<file path="config.mk">
export PLATFORM = ihp-sg13g2
export DESIGN_NAME = axis_to_vector
export DESIGN_NICKNAME = d
export VERILOG_FILES = /design/src/rtl/axis_pkg.sv /design/src/rtl/axis_to_vector.sv
export SDC_FILE = /design/constraint.sdc
export NUM_CORES = 1
export LEC_CHECK = 0
export BUFFER_PORTS_ARGS = -buffer_cell sg13g2_buf_2
export CORE_UTILIZATION = 50
export CTS_CLUSTER_SIZE = 8
export DETAILED_ROUTE_END_ITERATION = 8
export GPL_ROUTABILITY_DRIVEN = 0
export PLACE_DENSITY = 0.85
export SYNTH_ARGS = -nofsm -noshare
export SYNTH_HDL_FRONTEND = slang
export SYNTH_SLANG_ARGS = --single-unit
</file>
<file path="constraint.sdc">
create_clock -name clk -period 1.06 [get_ports clk]
set_input_delay 0.212 -clock clk [delete_from_list [all_inputs] [get_ports clk]]
set_output_delay 0.212 -clock clk [all_outputs]
set_load 0.005 [all_outputs]
</file>
<file path="src/rtl/axis_pkg.sv">
// Shared definitions for the AXI-Stream to vector assembler.
//   state_e   : assembler states (COLLECT accepts beats, DISCARD drops
//               beats until the end of an oversized frame).
//   slice_idx : maps a 0-based beat number onto the vector slice it fills.
package axis_pkg;

  typedef enum logic {
    COLLECT = 1'b0,
    DISCARD = 1'b1
  } state_e;

  // Beat k lands in slice k (LSB first) or slice n-1-k (MSB first).
  function automatic int unsigned slice_idx(input int unsigned k,
                                            input int unsigned n,
                                            input bit          msb_first);
    return msb_first ? (n - 1 - k) : k;
  endfunction

endpackage

</file>
<file path="src/rtl/axis_to_vector.sv">
// Collects N = VEC_BYTES/AXIS_BYTES stream beats into one wide vector.
// A frame must be exactly N beats terminated by tlast; shorter frames pulse
// err_short, longer frames pulse err_long and are dropped through tlast.
// Ports:
//   clk, sresetn          : clock, asynchronous active-low reset
//   axis_tvalid/tready    : stream handshake
//   axis_tlast, axis_tdata: end-of-frame marker and beat payload
//   vec, vec_valid        : assembled vector and its valid flag
//   vec_ready             : consumer accepts vec when vec_valid is high
//   err_short, err_long   : one-cycle framing error pulses
// VEC_BYTES must be an integer multiple of AXIS_BYTES.
module axis_to_vector
  import axis_pkg::*;
#(
  parameter int VEC_BYTES  = 4,
  parameter int AXIS_BYTES = 1,
  parameter int MSB_FIRST  = 0
) (
  input  logic                    clk,
  input  logic                    sresetn,
  input  logic                    axis_tvalid,
  output logic                    axis_tready,
  input  logic                    axis_tlast,
  input  logic [AXIS_BYTES*8-1:0] axis_tdata,
  output logic [VEC_BYTES*8-1:0]  vec,
  output logic                    vec_valid,
  input  logic                    vec_ready,
  output logic                    err_short,
  output logic                    err_long
);

  localparam int unsigned N     = VEC_BYTES / AXIS_BYTES;
  localparam int unsigned CNT_W = (N > 1) ? $clog2(N) : 1;
  localparam int unsigned BW    = AXIS_BYTES * 8;
  localparam int unsigned VW    = VEC_BYTES * 8;
  localparam logic [CNT_W-1:0] CNT_LAST = CNT_W'(N - 1);

  state_e           state_q, state_d;
  logic [CNT_W-1:0] cnt_q, cnt_d;
  logic [VW-1:0]    stage_q, stage_d;
  logic [VW-1:0]    vec_q, vec_d;
  logic             vec_valid_q, vec_valid_d;
  logic             err_short_q, err_short_d;
  logic             err_long_q, err_long_d;
  // Goes high on the first edge after reset release so tready never
  // rises while reset is still asserted or in the release cycle.
  logic             rdy_q;

  int unsigned      wr_idx;
  logic [VW-1:0]    merged;
  logic             last_beat;
  logic             accept;

  assign wr_idx    = slice_idx(32'(cnt_q), N, MSB_FIRST != 0);
  assign last_beat = (cnt_q == CNT_LAST);

  // The final beat may only be taken if vec is free or being consumed this
  // cycle, which makes tready depend combinationally on vec_ready.
  assign axis_tready = rdy_q &&
                       ((state_q == DISCARD) ||
                        !(last_beat && vec_valid_q && !vec_ready));
  assign accept      = axis_tvalid && axis_tready;

  // Staging register with the current beat inserted at its slice.
  always_comb begin
    merged = stage_q;
    for (int unsigned i = 0; i < N; i++) begin
      if (i == wr_idx) merged[i*BW +: BW] = axis_tdata;
    end
  end

  always_comb begin
    state_d     = state_q;
    cnt_d       = cnt_q;
    stage_d     = stage_q;
    vec_d       = vec_q;
    vec_valid_d = vec_valid_q && !vec_ready;
    err_short_d = 1'b0;
    err_long_d  = 1'b0;
    case (state_q)
      COLLECT: begin
        if (accept) begin
          if (!last_beat) begin
            if (axis_tlast) begin
              err_short_d = 1'b1;
              cnt_d       = '0;
            end else begin
              stage_d = merged;
              cnt_d   = cnt_q + 1'b1;
            end
          end else begin
            cnt_d = '0;
            if (axis_tlast) begin
              vec_d       = merged;
              vec_valid_d = 1'b1;
            end else begin
              err_long_d = 1'b1;
              state_d    = DISCARD;
            end
          end
        end
      end
      DISCARD: begin
        if (accept && axis_tlast) begin
          state_d = COLLECT;
          cnt_d   = '0;
        end
      end
      default: state_d = COLLECT;
    endcase
  end

  always_ff @(posedge clk or negedge sresetn) begin
    if (!sresetn) begin
      state_q     <= COLLECT;
      cnt_q       <= '0;
      vec_q       <= '0;
      vec_valid_q <= 1'b0;
      err_short_q <= 1'b0;
      err_long_q  <= 1'b0;
      rdy_q       <= 1'b0;
    end else begin
      state_q     <= state_d;
      cnt_q       <= cnt_d;
      vec_q       <= vec_d;
      vec_valid_q <= vec_valid_d;
      err_short_q <= err_short_d;
      err_long_q  <= err_long_d;
      rdy_q       <= 1'b1;
    end
  end

  // Partial-frame contents are always fully overwritten before use.
  always_ff @(posedge clk) begin
    stage_q <= stage_d;
  end

  assign vec       = vec_q;
  assign vec_valid = vec_valid_q;
  assign err_short = err_short_q;
  assign err_long  = err_long_q;

endmodule

</file>
After elaboration in Yosys (flattened, before gate mapping) --
Cells that the tools add are included.
Storage, ports and cells: output and inout port bits 36, register bits 71, word-level logic and storage cells 54
Cells by class: reductions and logical operators 13, $add $sub $neg 1, mux-type cells 23, bitwise gates (word level) 3, equality and inequality tests 6
Operator list (count):
- logical NOT 32 bit | 1
- two-way mux 8 bit | 4
- two-way mux 1 bit | 13
- two-way mux 2 bit | 4
- AND reduction 4 bit | 2
- logical AND 1 bit | 6
- == test 2 bit (first input constant) | 2
- case mux 2 bit (2 select lines) | 1
- NOT 1 bit | 3
- adder 2 x 1 -> 2 bit (second input constant) | 1
- == test 1 x 2 -> 1 bit (first input constant) | 1
- == test 2 bit (second input constant) | 1
- logical NOT 1 bit | 2
- != test 2 x 1 -> 1 bit (second input constant) | 1
- != test 2 bit (second input constant) | 1
- case mux 1 bit (2 select lines) | 1
- AND reduction 2 bit | 1
- logical OR 1 bit | 1

Depth between registers and ports, before layout --
Gate-level depths: netlist of run 1.
depth in word-level cells 10, mapped depth 6, gate-level depth less buffers 4

Worst setup path after synthesis of run 1 --
No wires, ideal clock.
kind reg2reg, start reg cnt_q[1], end reg stage_q[10], setup slack -0.039 ns, required time 0.938 ns, path buffers 1, arrival time 0.977 ns, stages on the path, launching flop included 5, path through dfrbpq_1 -> nand2b_2 -> buf_8 -> nor4_2 -> mux2_1
Between the ends: longest elaborated chain between the ends 8, elaborated cells between the ends (all ways) 11, classes of those cells eq/ne: 2; mux: 1; bitwise: 1; reduce/logical: 7
RTL lines:
- from (decl) | RTL line axis_to_vector.sv:39 | logic [CNT_W-1:0] cnt_q, cnt_d;
- from (signal assigned) | RTL line axis_to_vector.sv:124 | cnt_q <= cnt_d;
- == test 2 bit | RTL line axis_to_vector.sv:55 | assign last_beat = (cnt_q == CNT_LAST);
- logical AND 1 bit (2 in series) | RTL line axis_to_vector.sv:61 | !(last_beat && vec_valid_q && !vec_ready));
- logical NOT 1 bit | RTL line axis_to_vector.sv:61
- logical OR 1 bit | RTL line axis_to_vector.sv:60 | ((state_q == DISCARD) ||
- logical AND 1 bit | RTL line axis_to_vector.sv:59 | assign axis_tready = rdy_q &&
- logical AND 1 bit | RTL line axis_to_vector.sv:62 | assign accept = axis_tvalid && axis_tready;
- AND reduction 4 bit (no line)
- to (signal assigned) | RTL line axis_to_vector.sv:135 | stage_q <= stage_d;
- to (decl) | RTL line axis_to_vector.sv:40 | logic [VW-1:0] stage_q, stage_d;
Several ways; a longest one is shown, not always the timed one. A chain may end at the register's enable or synchronous reset.

Final worst setup path of run 1 --
start reg cnt_q[0], end out axis_tready
Between the ends: longest elaborated chain between the ends 6
RTL lines:
- == test 2 bit | RTL line axis_to_vector.sv:55
- logical AND 1 bit (2 in series) | RTL line axis_to_vector.sv:61
- logical NOT 1 bit | RTL line axis_to_vector.sv:61
- logical OR 1 bit | RTL line axis_to_vector.sv:60
- logical AND 1 bit | RTL line axis_to_vector.sv:59
- to (decl) | RTL line axis_to_vector.sv:22 | output logic axis_tready,
Every way passes these cells.

==> results.cfg, run 1 <==
[logic_synthesis]
yosysTopAreaCellShare_pct = 61.7
yosysSeqAreaShare_pct = 61.7
ys_warn_count = 1
synthDistinctLibCells = 25
syn_inst = 212
synth-seq-cells = 71
synth_area_sq_um = 5630
yosys-top-cells-area = dfrbpq_1 (62%), mux2_1 (28%), buf_8 (1.7%)
yosysTopAreaCell = dfrbpq_1
syn_area_per_cell_sq_um = 26.6

[clock_network]
clock-root-buffer = buf_4
clk_path_buf_depth = 2
clock_latency_ps = 340
cts_tree = built
cts_sinks = 71
cts_hold_buf = 0
htreeDepth = 4
numCtsBuffers = 17
path_clk_slew_ps = 30

[job]
cap_violations = 0

[die]
die_y_microns = 141
tap-cell-count = 0
rows = 27
core_sq_um = 10800
io_pins = 49
start_util_pct = 52.3
die_area_sq_um = 19900
die_w_microns = 141

[power]
power_frac_comb_pct = 16.1
switching_share_pct = 18.0
power.leakage_nw = 284
irDropWorstVdd_mv = 6.91
intPower_mw = 6.61
p_sw_mw = 1.45
pwr-share-seq_pct = 59.2
p_clk_share_pct = 24.7
power_density_nw_per_um2 = 1140

[route]
drtPass1Iterations = 4
via_per_inst = 5.61
wl_per_cell_microns = 27.3
drt_wl_total_microns = 9420
vias = 1937
detail_route.drc_violations = 0
antenna_violating_nets_post_route = 0
drt_iter0_drc = 72

[placement]
dpl.hpwl_microns = 6810
dpl.cell_count = 307
numPortBuffers = 48

[worst_setup_path]
rrSetupSlack_ps = -20
critPathKind = flip-flop to output port
r2r_cells = 6
worst-path-max-fanout = 2
required_ps = 850
crit_path_start_kind = flip-flop
arrival_ps = 910
end_kind = output port

[grt]
grt_pass1_vias = 2133
grt_pass1_wl_microns = 14700
grt_overflow = 0
antenna_found_initial = 0
grt_start_max_net_pins = 17
track_usage_pct = 7.02

[finish]
final_cells = 345
seqCellArea_sq_um = 3480
synthToLayoutAreaGrowth_pct = 25.5
nets = 345
drive_gt1_share_pct = 27.8
antenna_cells = 0
multi_input_area_sq_um = 1910
nFillCells = 500

[timing]
max-slew-margin-rel_pct = 90.7
timing.hold.ws_ps = 67.8
final-setup-viol-count = 13
drv_fanout = 1
skew_ps = 5.10
layout_min_cycle_time_ps = 1120
fin_crit_sh_pct = 106
slew_viol_final = 0
setup_slack_ps = -58.6
worst_slew_pin_slew_ps = 233
hold_viol = 0
rsz0062_at_grt = true
max_freq_ghz = 0.894

[run_status]
status = finished with violations
violations = max-fanout violations, negative setup slack

[worst_hold_path]
hold_class = primary input to flip-flop
worstHoldPathCells = 2
repair_timing:
| action | 4_1_cts | 5_1_grt |
|---|---|---|
| endpoints found under the setup margin | 36 | 44 |
| pin swaps | 1 | 2 |
| setup buffers | 4 | 2 |
| endpoints found under the hold margin | 0 | 0 |
| resized for setup | 8 | 3 |
synthesized netlist by cell type:
| master | instances |
|---|---|
| buf_8 | 4 |
| nand2_2 | 1 |
| nor2b_1 | 1 |
| o21ai_1 | 3 |
| mux2_1 | 88 |
| nor4_2 | 2 |
| nand2b_1 | 3 |
| buf_2 | 2 |
| tiehi | 1 |
| dfrbpq_1 | 71 |
| inv_2 | 1 |
| nand2b_2 | 1 |
| buf_4 | 2 |
| nand4_1 | 1 |
| nor4_1 | 1 |
| inv_1 | 5 |
| nor3_1 | 3 |
| a21oi_1 | 2 |
| and3_1 | 1 |
| nor2_2 | 1 |
| and4_1 | 2 |
| a22oi_1 | 2 |
| nor2_1 | 2 |
| nand2_1 | 2 |
| buf_1 | 10 |
per-stage QoR:
stage               power [mW]  cell area [sq um]  utilization (%)  setup slack, ps  setup TNS (ps)
global route              8.39               7070             65.6             -125           -1730
finish                    8.06               7070             65.6            -58.6            -184
CTS                       8.10               7050             65.4            -57.6            -327
global placement          6.03               6500             60.3            -19.9            -245
detailed placement        6.09               6500             60.3            -61.6            -927
floorplan                 5.61               5870                -            -32.5            -370
flip-flops by register name, summed over array words and instances, names as in the netlist:
signal and flops:
cnt_q 2, state_q 1, stage_q 32, err_short 1, vec_valid 1, vec 32, rdy_q 1, err_long 1
power by group through the flow:
stage          combinational (mW)  sequential (mW)  clock, mW
3_3_place_gp                 1.25             4.79          0
6_report                     1.30             4.77       1.99
2_1_floorplan               0.850             4.75          0
4_1_cts                      1.31             4.78       2.02
3_5_place_dp                 1.28             4.81          0
5_1_grt                      1.42             4.83       2.14
cell type report:
class / count / area share, %
Clock buffer: 23 / 6.16
Multi-Input combinational cell: 116 / 27.1
Tie cell: 33 / 3.39
Inverter: 6 / 0.487
Clock inverter: 9 / 0.693
Sequential cell: 71 / 49.2
Timing Repair Buffer: 87 / 13.0
layer usage:
metal / global-route usage (%) / wire [microns] / vias up
Metal1: - / - / 1029
Metal2: 17.7 / 5250 / 885
Metal3: 10.9 / 4020 / 23
Metal4: 0.281 / 155 / 0
Metal5: 0 / 0 / -
critical path: stages (launching register included):
cell and delay [ps]:
dfrbpq_2 190, nand2_2 80, buf_8 90, nor3_2 100, nor2b_1 50, buf_2 80
layout by cell type (no fill, tap or decap), types with 3 or more instances in the layout:
cell	instances
nand2_2	3
o21ai_1	3
buf_2	55
tiehi	33
mux2_1	88
buf_1	26
dfrbpq_1	69
nand2b_1	3
buf_8	27
inv_1	14
worst paths after layout:
path / start / end
setup / recovery: cnt_q[0]$_DFFE_PN0P_ / axis_tready
hold / removal: axis_tlast / err_long$_DFF_PN0_
hold reg to reg: stage_q[25]$_DFFE_PP_ / stage_q[25]$_DFFE_PP_
max in group asynchronous: sresetn / vec[31]$_DFFE_PN0P_
min in group asynchronous: sresetn / vec[28]$_DFFE_PN0P_
setup reg to reg: cnt_q[0]$_DFFE_PN0P_ / vec[4]$_DFFE_PN0P_
logic make-up after synthesis:
logic type	share of synthesized area, %
mux	28.3
flops	61.7
buf+inv	4.41
simple gates	4.19
compound gates	1.19
other cells	0.129
No activity file was read; power rests on OpenSTA's default activity.
==> run 2, diff against run 1 <==
- CELL_PAD_IN_SITES_DETAIL_PLACEMENT: unset -> 0
- CELL_PAD_IN_SITES_GLOBAL_PLACEMENT: unset -> 1
- CORE_UTILIZATION: 50 -> 43
==> run 2 against run 1 <==
Net effect: the flow still finishes with violations (max-fanout violations, negative setup slack); first-iteration DRC count up 43%; hold slack better by 11 ps; clock power is 6% lower; global-route usage down 1.1 points; routed wire length decreased by 3.0%; sequential power barely moved; final area grew 0.54%; sequential share of layout area down 0.26 points; critical path depth stayed put; largest power group unchanged.
==> results.cfg, run 2 (same netlist as run 1, synthesis figures left out) <==
[power]
power.total_mw = 7.95
power_density_nw_per_um2 = 1120
irDropWorstVdd_mv = 8.39
power.leakage_nw = 388

[finish]
synthToLayoutAreaGrowth_pct = 26.2
mostFrequentLayoutCell = mux2_1
drive_gt1_share_pct = 30.4
nFillCells = 638
final_cells = 342
final_area_sq_um = 7110
final_cell_mix = mux2_1 (88), dfrbpq_1 (69), buf_2 (58), tiehi (33), buf_8 (29)
nets = 348
antenna_cells = 0

[timing]
worst_slew_pin_slew_ps = 228
fin_crit_sh_pct = 107
layout_min_cycle_time_ps = 1130
skew_ps = 7.04
rsz0062_at_grt = true
final-setup-viol-count = 30
drv_fanout = 1
hold_viol = 0
max-slew-margin-rel_pct = 90.9
timing.hold.ws_ps = 78.6
setup_slack_ps = -72.3
slew_viol_final = 0
max_freq_ghz = 0.883

[worst_setup_path]
required_ps = 850
max_stage_delay_ps = 190
end_kind = output port
critPathBufInv = 2
arrival_ps = 920
crit_path_start_kind = flip-flop
cp_slowest_cell = dfrbpq_2
critPathKind = flip-flop to output port
cp_top_family = simple AND/OR/NAND/NOR gates
path_cells = nand2_2, buf_8, nor3_2, nor2b_1, buf_2
worst-path-max-fanout = 3

[route]
drt_wl_total_microns = 9140
vias = 1854
detail_route.drc_violations = 0
via_per_inst = 5.42
antenna_violating_nets_post_route = 0
drtPass1Iterations = 4
wl_per_cell_microns = 26.7
drt_iter0_drc = 103

[clock_network]
cts_sinks = 71
path_clk_slew_ps = 30
cts_tree = built
clock-root-buffer = buf_4
clk_path_buf_depth = 2
cts_hold_buf = 0
htreeDepth = 4
numCtsBuffers = 17
clock_latency_ps = 330

[die]
die_w_microns = 149
io_pins = 49
start_util_pct = 45.2
rows = 29
core_sq_um = 12500
die_area_sq_um = 22300
tap-cell-count = 0
die_y_microns = 149

[run_status]
status = finished with violations
violations = max-fanout violations, negative setup slack

[job]
cap_violations = 0

[placement]
numPortBuffers = 48
dpl.cell_count = 308
post_dp_cell_area_sq_um = 6510
dpl.hpwl_microns = 6580

[grt]
grt_overflow = 0
track_usage_pct = 5.96
grt_pass1_vias = 2145
grt_start_max_net_pins = 17
antenna_found_initial = 0
grt_pass1_wl_microns = 14300

[worst_hold_path]
hold_class = primary input to flip-flop
run 2: cell types whose count changed in the layout (fill, tap and decap cells not counted):
cell    previous run  this run
nor3_1             2         1
buf_4              2         4
buf_8             27        29
buf_1             26        16
buf_2             55        58
nor3_2             1         2
run 2: routing by layer:
layer   track usage [%]  wire length, microns  vias to the layer above
Metal4            0.124                   110                        2
Metal1                -                     -                     1023
Metal2             13.6                  4790                      810
Metal5                0                    28                        -
Metal3             10.4                  4210                       19
run 2: metrics by stage:
step                      util (%)  setup WS [ps]  TNS [ps]
after floorplan                  -          -32.5      -370
after global placement        52.2          -43.1      -880
after detailed placement      52.2          -56.8     -1070
after CTS                     56.2          -74.1      -281
after global routing          57.0           -121     -2340
final                         57.0          -72.3      -400
run 2: final cells by class:
cell class	count	area (sq um)	share of cell area [%]
sequential	71	3480	49.0
clock buffer	17	392	5.51
multi-input combinational	116	1920	27.0
timing repair buffer	90	992	14.0
tie	33	240	3.37
clock inverter	9	49.0	0.689
inverter	6	34.5	0.485
run 2: power breakdown:
| part | switching (mW) | internal [mW] | total [mW] |
|---|---|---|---|
| clock network | 0.720 | 1.16 | 1.88 |
| logic | 0.459 | 0.844 | 1.30 |
| registers | 0.208 | 4.55 | 4.76 |
run 2: repair_timing:
action,in CTS,in global routing
pin swaps,1,6
setup endpoints to repair,38,45
setup buffers,1,7
resized for setup,10,11
run 2: final timing paths:
kind / from / to / slack (ps) / depth (start not counted)
worst max-delay path: cnt_q[0]$_DFFE_PN0P_ / axis_tready / -70 / 5
worst min-delay path: axis_tlast / err_long$_DFF_PN0_ / 80 / 2
worst max register to register: cnt_q[0]$_DFFE_PN0P_ / vec[10]$_DFFE_PN0P_ / -20 / 7
worst min register to register: stage_q[31]$_DFFE_PP_ / stage_q[31]$_DFFE_PP_ / 210 / 0
max in group asynchronous: sresetn / vec[31]$_DFFE_PN0P_ / 610 / 2
min in group asynchronous: sresetn / vec[24]$_DFFE_PN0P_ / 150 / 1
==> run 3, diff against run 2 <==
- CORE_UTILIZATION: 43 -> 48
- PLACE_DENSITY: 0.85 -> 0.89
- clock period: 1.06 -> 1.2 ns (I/O delays scaled with it)
==> run 3 against run 2 <==
Net effect: the run ends with max-fanout violations unresolved; hold slack better by 14 ps; largest power group unchanged; global-route usage up 0.54 points; cell count decreased by 3.2%; total power shrank 12%; non-clock buffer count is 11 lower; routed wire length shrank 1.5%; clock skew down 3.4 ps; critical endpoint unchanged; via count is 2.1% higher; die area shrank 8.0%.
==> results.cfg, run 3 (same netlist as run 1, synthesis figures left out) <==
[worst_setup_path]
arrival_ps = 930
r2r_cells = 8
required_ps = 960
crit_path_start_kind = flip-flop
reg2reg_from = cnt_q[1]$_DFFE_PN0P_
worst-path-max-fanout = 3
rr_endpoint = vec[23]$_DFFE_PN0P_
critPathKind = flip-flop to output port
rrSetupSlack_ps = 40
end_kind = output port

[route]
drt_wl_total_microns = 9010
antenna_violating_nets_post_route = 0
via_per_inst = 5.72
vias = 1893
drtPass1Iterations = 4
drt_iter0_drc = 98
detail_route.drc_violations = 0
wl_per_cell_microns = 27.2

[finish]
synthToLayoutAreaGrowth_pct = 23.1
nets = 337
final_cell_mix = mux2_1 (88), dfrbpq_1 (70), buf_2 (52), tiehi (33), buf_8 (23)
drive_gt1_share_pct = 27.8
mostFrequentLayoutCell = mux2_1
final_area_sq_um = 6940
nFillCells = 557
final_cells = 331
seqCellArea_sq_um = 3480
multi_input_area_sq_um = 1920
antenna_cells = 0

[die]
start_util_pct = 49.3
tap-cell-count = 0
rows = 28
io_pins = 49
die_w_microns = 143
core_sq_um = 11400
die_area_sq_um = 20500
die_y_microns = 143

[grt]
grt_pass1_wl_microns = 14200
grt_start_max_net_pins = 17
grt_overflow = 0
antenna_found_initial = 0
grt_pass1_vias = 2155
track_usage_pct = 6.50

[timing]
worst_slew_pin_slew_ps = 242
slew_viol_final = 0
layout_min_cycle_time_ps = 1170
max_freq_ghz = 0.857
max-slew-margin-rel_pct = 90.3
rsz0062_at_grt = true
final.setup.tns_ps = 0
hold_viol = 0
drv_fanout = 1
final-setup-viol-count = 0
skew_ps = 3.69
fin_crit_sh_pct = 97.2

[clock_network]
clock_latency_ps = 330
htreeDepth = 4
clk_path_buf_depth = 2
cts_hold_buf = 0
numCtsBuffers = 17
path_clk_slew_ps = 30
clock-root-buffer = buf_4
cts_tree = built
cts_sinks = 71

[power]
power_frac_comb_pct = 15.7
irDropWorstVdd_mv = 6.57
p_sw_mw = 1.23
power.total_mw = 6.98
pwr-share-seq_pct = 60.4
power_density_nw_per_um2 = 1010
switching_share_pct = 17.7
p_clk_share_pct = 24.0
intPower_mw = 5.75
power.leakage_nw = 332

[placement]
dpl.cell_count = 302
dpl.hpwl_microns = 6470
numPortBuffers = 48
post_dp_cell_area_sq_um = 6410

[run_status]
violations = max-fanout violations
status = finished with violations

[job]
cap_violations = 0

[worst_hold_path]
hold_path.startpoint = axis_tlast
hold_end = err_long$_DFF_PN0_
hold_class = primary input to flip-flop
worstHoldPathCells = 2
-- run 3: routing by layer --
metal	wire, microns	share of wire [%]	track usage, %
Metal3	4090	45	10.8
Metal2	4800	53	15.8
Metal4	122	1.4	0
Metal5	0	0	0
-- run 3: how the worst max path moves through the flow --
stage / slack, ps / endpoint / from
2_1_floorplan: 100 / stage_q[10]$_DFFE_PP_ / cnt_q[1]$_DFFE_PN0P_
3_3_place_gp: 80 / vec[10]$_DFFE_PN0P_ / axis_tvalid
3_5_place_dp: -160 / vec[23]$_DFFE_PN0P_ / axis_tvalid
4_1_cts: -3 / axis_tready / cnt_q[1]$_DFFE_PN0P_
5_1_grt: -50 / axis_tready / cnt_q[1]$_DFFE_PN0P_
6_report: 30 / axis_tready / cnt_q[1]$_DFFE_PN0P_
-- run 3: power groups by stage --
stage	clock, mW	combinational (mW)	sequential (mW)
floorplan	0	0.750	4.20
global placement	0	1.05	4.23
detailed placement	0	1.07	4.25
CTS	1.71	1.10	4.21
global route	1.81	1.20	4.27
finish	1.67	1.09	4.21
-- run 3: per-stage QoR --
stage	setup slack, ps	utilization (%)	hold WS, ps
floorplan	101	-	249
finish	33.2	60.7	92.7
global route	-49.3	60.7	73.2
global placement	76.2	56.0	200
CTS	-3.31	60.2	75.4
detailed placement	-156	56.1	202
-- run 3: worst max-delay path: stages (launching register included) --
cell	delay, ps
dfrbpq_1	200
nand2_2	80
buf_8	90
nor3_2	100
nor2b_1	50
buf_2	80
-- run 3: final cells by class --
| type | count | share of cell area [%] |
|---|---|---|
| Clock buffer | 17 | 5.65 |
| Clock inverter | 9 | 0.706 |
| Inverter | 6 | 0.497 |
| Multi-Input combinational cell | 116 | 27.7 |
| Sequential cell | 71 | 50.2 |
| Tie cell | 33 | 3.45 |
| Timing Repair Buffer | 79 | 11.8 |
-- run 3: repair_timing --
| action | 4_1_cts | 5_1_grt |
|---|---|---|
| gates resized for setup | 5 | 7 |
| endpoints found under the setup margin | 9 | 10 |
| endpoints found under the hold margin | 0 | 0 |
| setup buffers | 0 | 3 |
| pin swaps | 0 | 3 |
